## config.mk

```make
export PLATFORM = ihp-sg13g2
export DESIGN_NAME = phy_rx_sync_ctrl
export DESIGN_NICKNAME = d
export VERILOG_FILES = /design/src/rtl/phy_rx_sync_ctrl.sv
export SDC_FILE = /design/constraint.sdc
export NUM_CORES = 1
export LEC_CHECK = 0
export ABC_AREA = 1
export BUFFER_PORTS_ARGS = -buffer_cell sg13g2_buf_2
export CAP_MARGIN = 20
export CORE_UTILIZATION = 40
export CTS_CLUSTER_SIZE = 7
export DETAILED_ROUTE_END_ITERATION = 10
export GPL_ROUTABILITY_DRIVEN = 0
export PLACE_DENSITY = 0.7
export SYNTH_ARGS = -nofsm -noshare
export SYNTH_HDL_FRONTEND = slang
export SYNTH_SLANG_ARGS = --single-unit
```

## constraint.sdc

```tcl
create_clock -name clk_4f -period 0.9 [get_ports clk_4f]
set_input_delay 0.09 -clock clk_4f [delete_from_list [all_inputs] [get_ports clk_4f]]
set_output_delay 0.09 -clock clk_4f [all_outputs]
set_load 0.02 [all_outputs]
```

## src/rtl/phy_rx_sync_ctrl.sv

```systemverilog
//------------------------------------------------------------------------------
// phy_rx_sync_ctrl
//
// Purpose:
//   This is the byte-alignment controller of the PHY receiver. It watches the
//   bytes coming out of the serial-to-parallel stage and waits for a run of
//   SYNC_CNT consecutive valid COMMA bytes before it declares the link
//   synchronised (ACTIVE).
//
//   While ACTIVE, every valid non-COMMA byte is forwarded to the 1x4 demux
//   together with the lane it belongs to. The lane pointer advances modulo 4
//   after each forwarded byte. A COMMA seen in ACTIVE is not forwarded and
//   re-aligns the lane pointer to lane 0.
//
//   Sync is lost after LOSS_CNT consecutive idle cycles (in_valid=0) in ACTIVE.
//
// Parameters:
//   COMMA     alignment symbol
//   SYNC_CNT  consecutive valid COMMAs needed to reach ACTIVE (1..7)
//   LOSS_CNT  consecutive idle cycles in ACTIVE that drop sync (>= 1)
//
// Ports:
//   clk_4f     in   1  byte-rate clock, rising edge
//   reset      in   1  asynchronous, active-low reset
//   data_in    in   8  byte from the serial-to-parallel stage
//   in_valid   in   1  data_in holds a valid byte this cycle
//   active     out  1  receiver synchronised
//   data_out   out  8  byte forwarded to the demux (holds when not forwarding)
//   valid_out  out  1  data_out carries a freshly forwarded byte
//   lane_sel   out  2  demux lane for data_out
//   comma_cnt  out  3  consecutive-COMMA count (debug)
//------------------------------------------------------------------------------
module phy_rx_sync_ctrl #(
    parameter logic [7:0] COMMA    = 8'hBC,
    parameter int          SYNC_CNT = 4,
    parameter int          LOSS_CNT = 4
) (
    input  logic       clk_4f,
    input  logic       reset,
    input  logic [7:0] data_in,
    input  logic       in_valid,
    output logic       active,
    output logic [7:0] data_out,
    output logic       valid_out,
    output logic [1:0] lane_sel,
    output logic [2:0] comma_cnt
);

    localparam int                IDLE_W    = $clog2(LOSS_CNT + 1);
    localparam logic [2:0]        SYNC_FULL = 3'(SYNC_CNT);
    localparam logic [IDLE_W-1:0] LOSS_LAST = IDLE_W'(LOSS_CNT - 1);

    typedef enum logic [1:0] {
        SEARCH = 2'd0,
        COUNT  = 2'd1,
        ACTIVE = 2'd2
    } state_t;

    state_t            state;
    logic [1:0]        lane_ptr;
    logic [IDLE_W-1:0] idle_cnt;
    logic              is_comma;

    // An idle cycle must never look like a COMMA, whatever sits on data_in.
    assign is_comma = in_valid && (data_in == COMMA);

    always_ff @(posedge clk_4f or negedge reset) begin
        if (!reset) begin
            state     <= SEARCH;
            active    <= 1'b0;
            valid_out <= 1'b0;
            data_out  <= 8'h00;
            lane_sel  <= 2'd0;
            comma_cnt <= 3'd0;
            lane_ptr  <= 2'd0;
            idle_cnt  <= '0;
        end else begin
            // valid_out is a one-cycle strobe; it is raised again only by
            // the forwarding branch below.
            valid_out <= 1'b0;

            case (state)
                SEARCH: begin
                    if (is_comma) begin
                        comma_cnt <= 3'd1;
                        // A one-COMMA acquisition goes straight to ACTIVE.
                        if (SYNC_FULL <= 3'd1) begin
                            state     <= ACTIVE;
                            active    <= 1'b1;
                            comma_cnt <= SYNC_FULL;
                            lane_ptr  <= 2'd0;
                            idle_cnt  <= '0;
                        end else begin
                            state <= COUNT;
                        end
                    end else if (in_valid) begin
                        comma_cnt <= 3'd0;
                    end
                end

                COUNT: begin
                    // Idle cycles leave both the state and the count untouched.
                    if (is_comma) begin
                        if (comma_cnt + 3'd1 == SYNC_FULL) begin
                            state     <= ACTIVE;
                            active    <= 1'b1;
                            comma_cnt <= SYNC_FULL;
                            lane_ptr  <= 2'd0;
                            idle_cnt  <= '0;
                        end else begin
                            comma_cnt <= comma_cnt + 3'd1;
                        end
                    end else if (in_valid) begin
                        state     <= SEARCH;
                        comma_cnt <= 3'd0;
                    end
                end

                ACTIVE: begin
                    if (!in_valid) begin
                        if (idle_cnt == LOSS_LAST) begin
                            state     <= SEARCH;
                            active    <= 1'b0;
                            comma_cnt <= 3'd0;
                            lane_ptr  <= 2'd0;
                            idle_cnt  <= '0;
                        end else begin
                            idle_cnt <= idle_cnt + 1'b1;
                        end
                    end else begin
                        idle_cnt <= '0;
                        if (is_comma) begin
                            // COMMA in ACTIVE re-aligns the lanes; comma_cnt
                            // is already saturated at SYNC_CNT.
                            lane_ptr <= 2'd0;
                        end else begin
                            data_out  <= data_in;
                            valid_out <= 1'b1;
                            lane_sel  <= lane_ptr;
                            lane_ptr  <= lane_ptr + 2'd1;
                        end
                    end
                end

                default: begin
                    state     <= SEARCH;
                    active    <= 1'b0;
                    comma_cnt <= 3'd0;
                end
            endcase
        end
    end

endmodule
```

==> impl_metrics.py, run 1 <==
metrics = {
    "worst_setup_path": {
        "critical_path.max_fanout": 3,
        "startpoint_type": "flop",
        "critical_path_class": "reg2reg",
        "timing.critical_path.arrival_ps": 1030,
        "data_required_time_of_the_worst_path_ps": 990,
        "worst_setup_path_end_kind": "flop",
    },
    "detailed_routing": {
        "dr_total_vias": 907,
        "routed_wirelength_mm": 3.35,
        "routed_vias_inst": 5.12,
        "wl_per_cell_um": 18.9,
        "metal4RoutedLength_um": 47,
        "drt_first_iter_violations": 48,
        "detail_route.wirelength.metal2_mm": 1.72,
        "metal3_length_mm": 1.58,
        "remaining_antenna_violation_count_after_routing": 0,
        "drc_errors": 0,
        "drtPass1Iterations": 4,
    },
    "power_and_ir_drop": {
        "internal_power_component_mw": 2.24,
        "p_leak_nw": 135,
        "power.combinational.fraction_pct": 24.1,
        "power_density_over_the_cells_nw_per_um2": 1190,
        "pwr-share-seq_pct": 64.2,
        "net_switching_uw": 712,
        "clock_power_share_pct": 11.8,
        "sw_frac_of_total_pct": 24.1,
        "vdd.ir_drop.worst_mv": 5.32,
    },
    "outcome": {
        "failed_checks": "negative setup slack",
        "run_status": "finished with violations",
    },
    "logic_synthesis": {
        "netlist.area_leader.share_pct": 56.1,
        "synthesis.instances": 112,
        "yosys.area.top_type": "sg13g2_dfrbpq_1",
        "yosysWarningCount": 1,
        "synth_top_cells_by_area": "sg13g2_dfrbpq_1, sg13g2_mux2_1, sg13g2_inv_1",
        "synthesized_cell_area_um2": 1920,
        "synth_cell_types": 19,
        "sequential_to_total_area_share_from_yosys_stat_pct": 56.1,
        "syn-num-nets": 123,
        "yosys_register_bits": 22,
        "mean_instance_size_in_the_synthesized_netlist_um2": 17.1,
    },
    "global_routing": {
        "antenna_found_initial": 0,
        "vias_in_the_first_global_route": 941,
        "grt_start_max_net_pins": 9,
        "grt_pass1_wl_mm": 5.62,
        "grt_usage_pct": 4.83,
        "grt.overflow.total": 0,
    },
    "sta": {
        "drv_slew": 0,
        "timing_worst_slew_pin_value_ps": 187,
        "finalWorstPathRequiredPeriod_ps": 937,
        "number_of_setup_violations_in_the_final_report": 5,
        "setup_slack_ps": -37.1,
        "worst_slew_margin_rel_pct": 92.6,
        "drv_fanout": 0,
        "worst_clock_skew_ps": 8.90,
        "post-route-period-util_pct": 104,
        "grt_setup_unrepaired": "true",
        "timing.final.hold_violations": 0,
        "fmax_ghz": 1.07,
    },
    "placed_design": {
        "placed_area_um2": 2350,
        "port-buffer-count": 25,
        "place.detailed.hpwl_mm": 2.64,
        "pre_cts_ws_ps": -36.5,
    },
    "flow_run": {
        "max-cap-violations": 0,
    },
    "layout": {
        "antenna_cells_inserted": 0,
        "stdcell_area_um2": 2480,
        "finalNetCount": 187,
        "syn2layout_area_growth_pct": 29.3,
        "layout-drive-gt1-share_pct": 37.9,
        "multi_input_combinational_cell_area_um2": 715,
        "regArea_um2": 1090,
        "fillers": 244,
    },
    "worst_hold_path": {
        "timing.hold.worst.class": "in2reg",
    },
    "floorplanning": {
        "num_tap_cells": 0,
        "fp.dieArea_um2": 10900,
        "die_h_um": 104,
        "ios": 26,
        "floorplan.initialDensity_pct": 43.5,
        "floorplan.core_area_um2": 4410,
        "die-width_um": 104,
        "fp-row-count": 17,
    },
    "cts": {
        "clock_latency_on_the_worst_skew_pair_ps": 210,
        "clock_tree_from_tritoncts": "done",
        "cts.sink_count": 22,
        "cts_made_buffers": 5,
        "path_clk_slew_ps": 60,
        "cts.root.buffer_cell": "sg13g2_buf_2",
        "ctsHtreeMaxLevel": 2,
        "clk_path_buf_depth": 2,
    },
}
[layer usage]
| metal | GRT usage (%) | part of all wire, % | vias up |
|---|---|---|---|
| Metal1 | - | - | 507 |
| Metal2 | 12.1 | 51 | 394 |
| Metal3 | 7.74 | 47 | 6 |
| Metal4 | 0 | 1.4 | 0 |
| Metal5 | 0 | 0 | - |
[flip-flops by register name (all words and copies together), names as in the netlist]
register   cells
data_out       8
comma_cnt      3
idle_cnt       3
lane_ptr       2
lane_sel       2
state          2
active         1
valid_out      1
[path summary, 6_finish.rpt]
kind / from / depth (start not counted) / slack (ps) / to
worst min register to register: lane_sel[0] / 2 / 300 / lane_sel[0]
worst min-delay path: data_in[0] / 2 / 100 / data_out[0]
worst max register to register: state[0] / 9 / -40 / state[0]
max in group asynchronous: reset / 2 / 540 / data_out[7]
worst max-delay path: state[0] / 9 / -40 / state[0]
min in group asynchronous: reset / 1 / 110 / state[1]
[power groups by stage]
stage	Combinational, mW	Clock (mW)	Sequential, mW
CTS	0.703	0.361	1.88
detailed placement	0.697	0	1.91
global route	0.792	0.411	1.91
finish	0.709	0.347	1.89
floorplan	0.260	0	2.02
global placement	0.682	0	1.90
[stage by stage]
stage                     std cells  hold WS, ps  TNS, ps  total power [mW]  util [%]
final                           177         96.2    -72.9              2.95      56.3
after global routing            177         66.6    -1200              3.12      56.3
after CTS                       175         87.4    -23.7              2.95      55.6
after detailed placement        163          282     -114              2.61      53.2
after global placement          163          278    -31.4              2.58      53.2
after floorplan                 112          186    -31.5              2.28         -
[layout make-up]
type | instances | share of cell area [%]
Timing Repair Buffer | 58 | 19.7
Clock inverter | 2 | 0.439
Multi-Input combinational cell | 68 | 28.8
Inverter | 21 | 5.19
Clock buffer | 6 | 2.12
Sequential cell | 22 | 43.7
[timing repair]
item                                    4_1_cts  5_1_grt
hold buffers                                  0        0
pin swaps                                     4        2
endpoints found under the setup margin        6       19
resized for setup                             5        5
cloned                                        0        0
endpoints found under the hold margin         0        0
setup buffers                                 4        2
[critical path, stage by stage, from the launching register on]
cell and delay [ps]:
sg13g2_dfrbpq_2 200, sg13g2_inv_2 30, sg13g2_buf_1 70, sg13g2_nor2_1 70
sg13g2_buf_1 90, sg13g2_nor2b_2 130, sg13g2_nand2_1 90, sg13g2_nand2_1 50
sg13g2_nand2_1 50, sg13g2_nand2_1 30
[cell families (layout without fill, tap and decap cells)]
family | after synthesis | count (layout) | synth area share (%)
mux | 7 | 7 | 6.62
flops | 22 | 22 | 56.1
compound gates | 19 | 19 | 9.54
buf+inv | 22 | 87 | 7.66
simple gates | 42 | 42 | 20.0
[cell usage after synthesis (all sizes together)]
cell,number
dfrbpq,22
inv,21
nand2,21
nor2,12
a21oi,10
mux2,7
o21ai,7
nand3,6
a21o,1
a22oi,1
buf,1
nand3b,1
nand4,1
nor2b,1
[placed cells by master (no fill, tap or decap)]
master and instances:
sg13g2_buf_2 34, sg13g2_buf_1 29, sg13g2_dfrbpq_1 18, sg13g2_inv_1 17
sg13g2_nand2_1 11, sg13g2_nand2_2 10, sg13g2_nor2_2 9, sg13g2_a21oi_1 8
sg13g2_mux2_1 7, sg13g2_o21ai_1 7, sg13g2_nand3_1 6, sg13g2_inv_2 5
sg13g2_dfrbpq_2 4, sg13g2_nor2_1 3, sg13g2_a21oi_2 2, sg13g2_inv_4 1
sg13g2_nand4_1 1, sg13g2_nor2b_2 1, sg13g2_a21o_1 1, sg13g2_a22oi_1 1
sg13g2_nand3b_1 1, sg13g2_buf_8 1
(Power assumes the default switching activity.)
==> inputs of run 2 (changes only) <==
- CELL_PAD_IN_SITES_DETAIL_PLACEMENT: not set -> 1
- CELL_PAD_IN_SITES_GLOBAL_PLACEMENT: not set -> 1
- CORE_UTILIZATION: 40 -> 38
- GPL_ROUTABILITY_DRIVEN: 0 -> 1
- PLACE_DENSITY: 0.7 -> 0.81
==> impl_metrics.py, run 2 (same netlist as run 1, synthesis figures left out) <==
metrics = {
    "floorplanning": {
        "floorplan.core_area_um2": 4800,
        "die-width_um": 106,
        "fp-row-count": 18,
        "num_tap_cells": 0,
        "die_h_um": 106,
        "fp.dieArea_um2": 11300,
        "floorplan.initialDensity_pct": 40.0,
        "ios": 26,
    },
    "detailed_routing": {
        "drc_errors": 0,
        "routed_vias_inst": 5.20,
        "routed_wirelength_mm": 4.14,
        "drt_first_iter_violations": 46,
        "wl_per_cell_um": 23.1,
        "drtPass1Iterations": 4,
        "remaining_antenna_violation_count_after_routing": 0,
        "dr_total_vias": 930,
    },
    "global_routing": {
        "grt_pass1_wl_mm": 5.92,
        "grt_start_max_net_pins": 9,
        "vias_in_the_first_global_route": 960,
        "grt_usage_pct": 4.97,
        "antenna_found_initial": 0,
        "grt.overflow.total": 0,
    },
    "layout": {
        "largest_register_ff_count": 8,
        "stdcell_area_um2": 2570,
        "antenna_cells_inserted": 0,
        "final_util_pct": 53.5,
        "fillers": 353,
        "max_flop_register": "data_out",
        "largest_registers": "data_out x8, comma_cnt x3, idle_cnt x3",
        "final_cell_mix": "sg13g2_buf_1, sg13g2_buf_2, sg13g2_inv_1, sg13g2_dfrbpq_1, sg13g2_nand2_2",
        "finalNetCount": 189,
        "syn2layout_area_growth_pct": 33.8,
        "final_common_cell": "sg13g2_buf_1",
        "layout-drive-gt1-share_pct": 40.2,
    },
    "worst_setup_path": {
        "path_cells": "inv_4 -> nand2_2 -> buf_8 -> a21oi_2 -> nor2_2 -> o21ai_1 -> inv_1 -> o21ai_1",
        "startpoint_type": "flop",
        "critical_path_class": "reg2reg",
        "largest_delay_contributor_family_on_the_critical_path": "compound AO/OA/AOI/OAI gates",
        "worst_setup_path_end_kind": "flop",
        "timing.critical_path.arrival_ps": 1010,
        "critical_path.slowest_cell": "sg13g2_dfrbpq_2",
        "data_required_time_of_the_worst_path_ps": 960,
        "critical-path-max-stage-delay_ps": 200,
        "critPathBufInv": 3,
        "critical_path.max_fanout": 3,
        "worst_path_most_repeated_cell": "sg13g2_o21ai_1",
    },
    "outcome": {
        "run_status": "finished with violations",
        "failed_checks": "negative setup slack",
    },
    "power_and_ir_drop": {
        "vdd.ir_drop.worst_mv": 7.14,
        "p_leak_nw": 132,
        "power_density_over_the_cells_nw_per_um2": 1200,
        "power_mw": 3.09,
    },
    "sta": {
        "grt_setup_unrepaired": "true",
        "number_of_setup_violations_in_the_final_report": 11,
        "worst_clock_skew_ps": 5.82,
        "fmax_ghz": 1.05,
        "drv_fanout": 0,
        "post-route-period-util_pct": 106,
        "drv_slew": 0,
        "setup_slack_ps": -51.0,
        "timing_worst_slew_pin_value_ps": 195,
        "finalWorstPathRequiredPeriod_ps": 951,
        "timing.final.hold_violations": 0,
        "worst_slew_margin_rel_pct": 92.2,
    },
    "cts": {
        "cts.sink_count": 22,
        "clock_tree_from_tritoncts": "done",
        "clock_latency_on_the_worst_skew_pair_ps": 190,
        "ctsHtreeMaxLevel": 2,
        "path_clk_slew_ps": 40,
        "clk_path_buf_depth": 2,
        "cts.root.buffer_cell": "sg13g2_buf_4",
        "cts_made_buffers": 5,
    },
    "placed_design": {
        "port-buffer-count": 25,
        "place.detailed.hpwl_mm": 3.06,
        "pre_cts_ws_ps": -42.7,
        "placed_area_um2": 2310,
        "gp_routability_congestion": 0.456,
    },
    "flow_run": {
        "max-cap-violations": 0,
    },
    "worst_hold_path": {
        "timing.hold.worst.class": "in2reg",
    },
}
## run 2: cell types whose count changed in the layout (fill, tap and decap cells not counted), moves of 2 or more
cell,change
sg13g2_buf_2,-6
sg13g2_nand2_2,+2
sg13g2_inv_2,-2
sg13g2_buf_4,+7
sg13g2_nand2_1,-2
## run 2: report_power, final
part	internal [mW]	switching [mW]	total (mW)
Clock	0.224	0.219	0.443
Sequential	1.78	0.131	1.91
Combinational	0.335	0.399	0.734
Total	2.34	0.748	3.09
## run 2: area by class of cell
| type | count | area [um^2] | share of cell area, % |
|---|---|---|---|
| Timing Repair Buffer | 60 | 533 | 20.8 |
| Inverter | 21 | 131 | 5.08 |
| Clock buffer | 6 | 79.8 | 3.11 |
| Clock inverter | 2 | 10.9 | 0.424 |
| Multi-Input combinational cell | 68 | 728 | 28.3 |
| Sequential cell | 22 | 1090 | 42.3 |
## run 2: layer usage
metal / up-vias / wire length, um / GRT usage (%) / part of all wire (%)
Metal1: 510 / - / - / -
Metal2: 414 / 2410 / 12.9 / 58
Metal3: 6 / 1700 / 7.65 / 41
Metal4: 0 / 28 / 0 / 0.68
Metal5: - / 0 / 0 / 0
## run 2: repair_timing
action | in CTS | in global routing
setup buffers | 5 | 9
pin swaps | 5 | 9
hold buffers | 0 | 0
gates cloned | 0 | 0
setup endpoints to repair | 12 | 17
resized for setup | 5 | 11
## run 2: worst paths after layout
| check | cells after the start | slack, ps | endpoint | start |
|---|---|---|---|---|
| max | 8 | -50 | comma_cnt[0] | state[0] |
| min | 2 | 110 | data_out[2] | data_in[2] |
| max reg2reg | 8 | -50 | comma_cnt[0] | state[0] |
| min reg2reg | 2 | 290 | active | active |
| max in group asynchronous | 2 | 570 | data_out[3] | reset |
| min in group asynchronous | 1 | 160 | idle_cnt[0] | reset |
## run 2: stage by stage
step,hold slack [ps],TNS (ps),instances
after floorplan,186,-31.5,112
after global placement,275,-55.0,158
after detailed placement,276,-376,158
after CTS,111,-106,171
after global routing,96.8,-1240,179
final,111,-264,179
==> inputs of run 3 (changes only) <==
==> constraint.sdc (replaced) <==
create_clock -name clk_4f -period 0.9 [get_ports clk_4f]
set_input_delay 0.135 -clock clk_4f [delete_from_list [all_inputs] [get_ports clk_4f]]
set_output_delay 0.135 -clock clk_4f [all_outputs]
set_load 0.02 [all_outputs]
==> impl_metrics.py, run 3 (same netlist as run 1, synthesis figures left out) <==
metrics = {
    "outcome": {
        "run_status": "finished with violations",
        "failed_checks": "negative setup slack",
    },
    "cts": {
        "clk_path_buf_depth": 2,
        "path_clk_slew_ps": 50,
        "cts.sink_count": 22,
        "cts.root.buffer_cell": "sg13g2_buf_4",
        "clock_tree_from_tritoncts": "done",
        "ctsHtreeMaxLevel": 2,
        "cts_made_buffers": 5,
        "clock_latency_on_the_worst_skew_pair_ps": 190,
        "postCtsHoldBufs": 0,
    },
    "worst_setup_path": {
        "critical_path.max_fanout": 3,
        "critical_path_class": "reg2reg",
        "startpoint_type": "flop",
        "worst_setup_path_end_kind": "flop",
        "data_required_time_of_the_worst_path_ps": 970,
        "timing.critical_path.arrival_ps": 1020,
        "r2r_start": "state[0]",
        "worst_setup_path_start": "state[0]",
    },
    "power_and_ir_drop": {
        "net_switching_uw": 763,
        "vdd.ir_drop.worst_mv": 8.43,
        "pwr-share-seq_pct": 60.9,
        "clock_power_share_pct": 14.6,
        "internal_power_component_mw": 2.36,
        "power_density_over_the_cells_nw_per_um2": 1190,
        "power.combinational.fraction_pct": 24.5,
        "sw_frac_of_total_pct": 24.4,
        "p_leak_nw": 129,
    },
    "detailed_routing": {
        "drt_first_iter_violations": 56,
        "drc_errors": 0,
        "dr_total_vias": 927,
        "metal4RoutedLength_um": 9,
        "routed_wirelength_mm": 4.05,
        "metal3_length_mm": 1.84,
        "drtPass1Iterations": 4,
        "wl_per_cell_um": 21.9,
        "detail_route.wirelength.metal2_mm": 2.20,
        "routed_vias_inst": 5.01,
        "remaining_antenna_violation_count_after_routing": 0,
    },
    "layout": {
        "finalNetCount": 195,
        "layoutNonFillerInstCount": 185,
        "final_cell_mix": "sg13g2_buf_1, sg13g2_buf_2, sg13g2_dfrbpq_1, sg13g2_inv_1, sg13g2_nand2_2",
        "final_util_pct": 54.9,
        "syn2layout_area_growth_pct": 37.2,
        "antenna_cells_inserted": 0,
        "largest_registers": "data_out x8, comma_cnt x3, idle_cnt x3",
        "max_flop_register": "data_out",
        "largest_register_ff_count": 8,
        "layout-drive-gt1-share_pct": 41.1,
        "stdcell_area_um2": 2630,
        "final_common_cell": "sg13g2_buf_1",
    },
    "sta": {
        "timing_worst_slew_pin_value_ps": 158,
        "drv_slew": 0,
        "timing.final.hold_violations": 0,
        "worst_slew_margin_rel_pct": 93.7,
        "drv_fanout": 0,
        "grt_setup_unrepaired": "true",
        "fmax_ghz": 1.05,
        "setup_slack_ps": -53.1,
        "finalWorstPathRequiredPeriod_ps": 953,
        "number_of_setup_violations_in_the_final_report": 11,
        "worst_clock_skew_ps": 6.34,
        "post-route-period-util_pct": 106,
    },
    "global_routing": {
        "grt_pass1_wl_mm": 6.37,
        "grt.overflow.total": 0,
        "grt_usage_pct": 5.29,
        "vias_in_the_first_global_route": 1007,
        "antenna_found_initial": 0,
        "grt_start_max_net_pins": 9,
    },
    "placed_design": {
        "placed_area_um2": 2390,
        "placed_cells_incl_taps": 168,
        "gp_routability_congestion": 0.454,
        "place.detailed.hpwl_mm": 3.05,
        "port-buffer-count": 25,
    },
    "floorplanning": {
        "floorplan.core_area_um2": 4800,
        "num_tap_cells": 0,
        "floorplan.initialDensity_pct": 40.0,
        "fp-row-count": 18,
        "die_h_um": 106,
        "die-width_um": 106,
        "ios": 26,
        "fp.dieArea_um2": 11300,
    },
    "worst_hold_path": {
        "hold_start": "in_valid",
        "timing.hold.worst.class": "in2reg",
    },
    "flow_run": {
        "max-cap-violations": 0,
    },
}
[run 3: path summary, 6_finish.rpt]
check	endpoint	slack [ps]	depth (start not counted)
worst min register to register	idle_cnt[2]	290	2
worst min-delay path	comma_cnt[0]	150	3
worst max-delay path	comma_cnt[0]	-50	9
min in group asynchronous	state[0]	190	1
max in group asynchronous	lane_sel[1]	490	2
worst max register to register	comma_cnt[0]	-50	9
[run 3: power by group through the flow]
stage,registers [mW],clock network [mW],logic [mW]
floorplan,2.02,0,0.260
global route,1.93,0.517,0.836
finish,1.90,0.455,0.764
global placement,1.90,0,0.687
CTS,1.89,0.472,0.730
detailed placement,1.91,0,0.711
[run 3: cell type report]
class / instances / area (um^2)
fillers: 354 / 2170
flip-flops and latches: 22 / 1090
multi-input cells: 68 / 737
repair buffers: 66 / 584
inverters: 21 / 138
clock buffers: 6 / 79.8
clock inverters: 2 / 10.9
[run 3: what timing repair did]
action                     4_1_cts  5_1_grt
setup buffers                    4        5
pin swaps                        6       11
setup endpoints to repair        8       20
resized for setup                2       17
[run 3: stage by stage]
stage	hold slack, ps	setup TNS [ps]	setup WS (ps)	power (mW)
floorplan	231	-31.5	-6.31	2.28
global placement	279	-142	-26.7	2.58
detailed placement	280	-337	-38.1	2.62
CTS	142	-107	-25.7	3.09
global route	165	-1200	-109	3.28
finish	146	-319	-53.1	3.12
[run 3: layer usage]
layer   vias up  track usage, %  share of wire (%)
Metal1      523               -                  -
Metal2      398            13.4                 54
Metal3        6            8.41                 45
Metal4        0               0               0.22
Metal5        -               0                  0
[run 3: critical path, cell delays in order, from the launching register on]
cell and delay (ps):
sg13g2_dfrbpq_2 200, sg13g2_inv_4 30, sg13g2_nand2_2 50, sg13g2_buf_4 90, sg13g2_a21oi_2 80, sg13g2_nor2_2 50, sg13g2_o21ai_1 70, sg13g2_buf_1 120
sg13g2_inv_2 40, sg13g2_o21ai_1 90
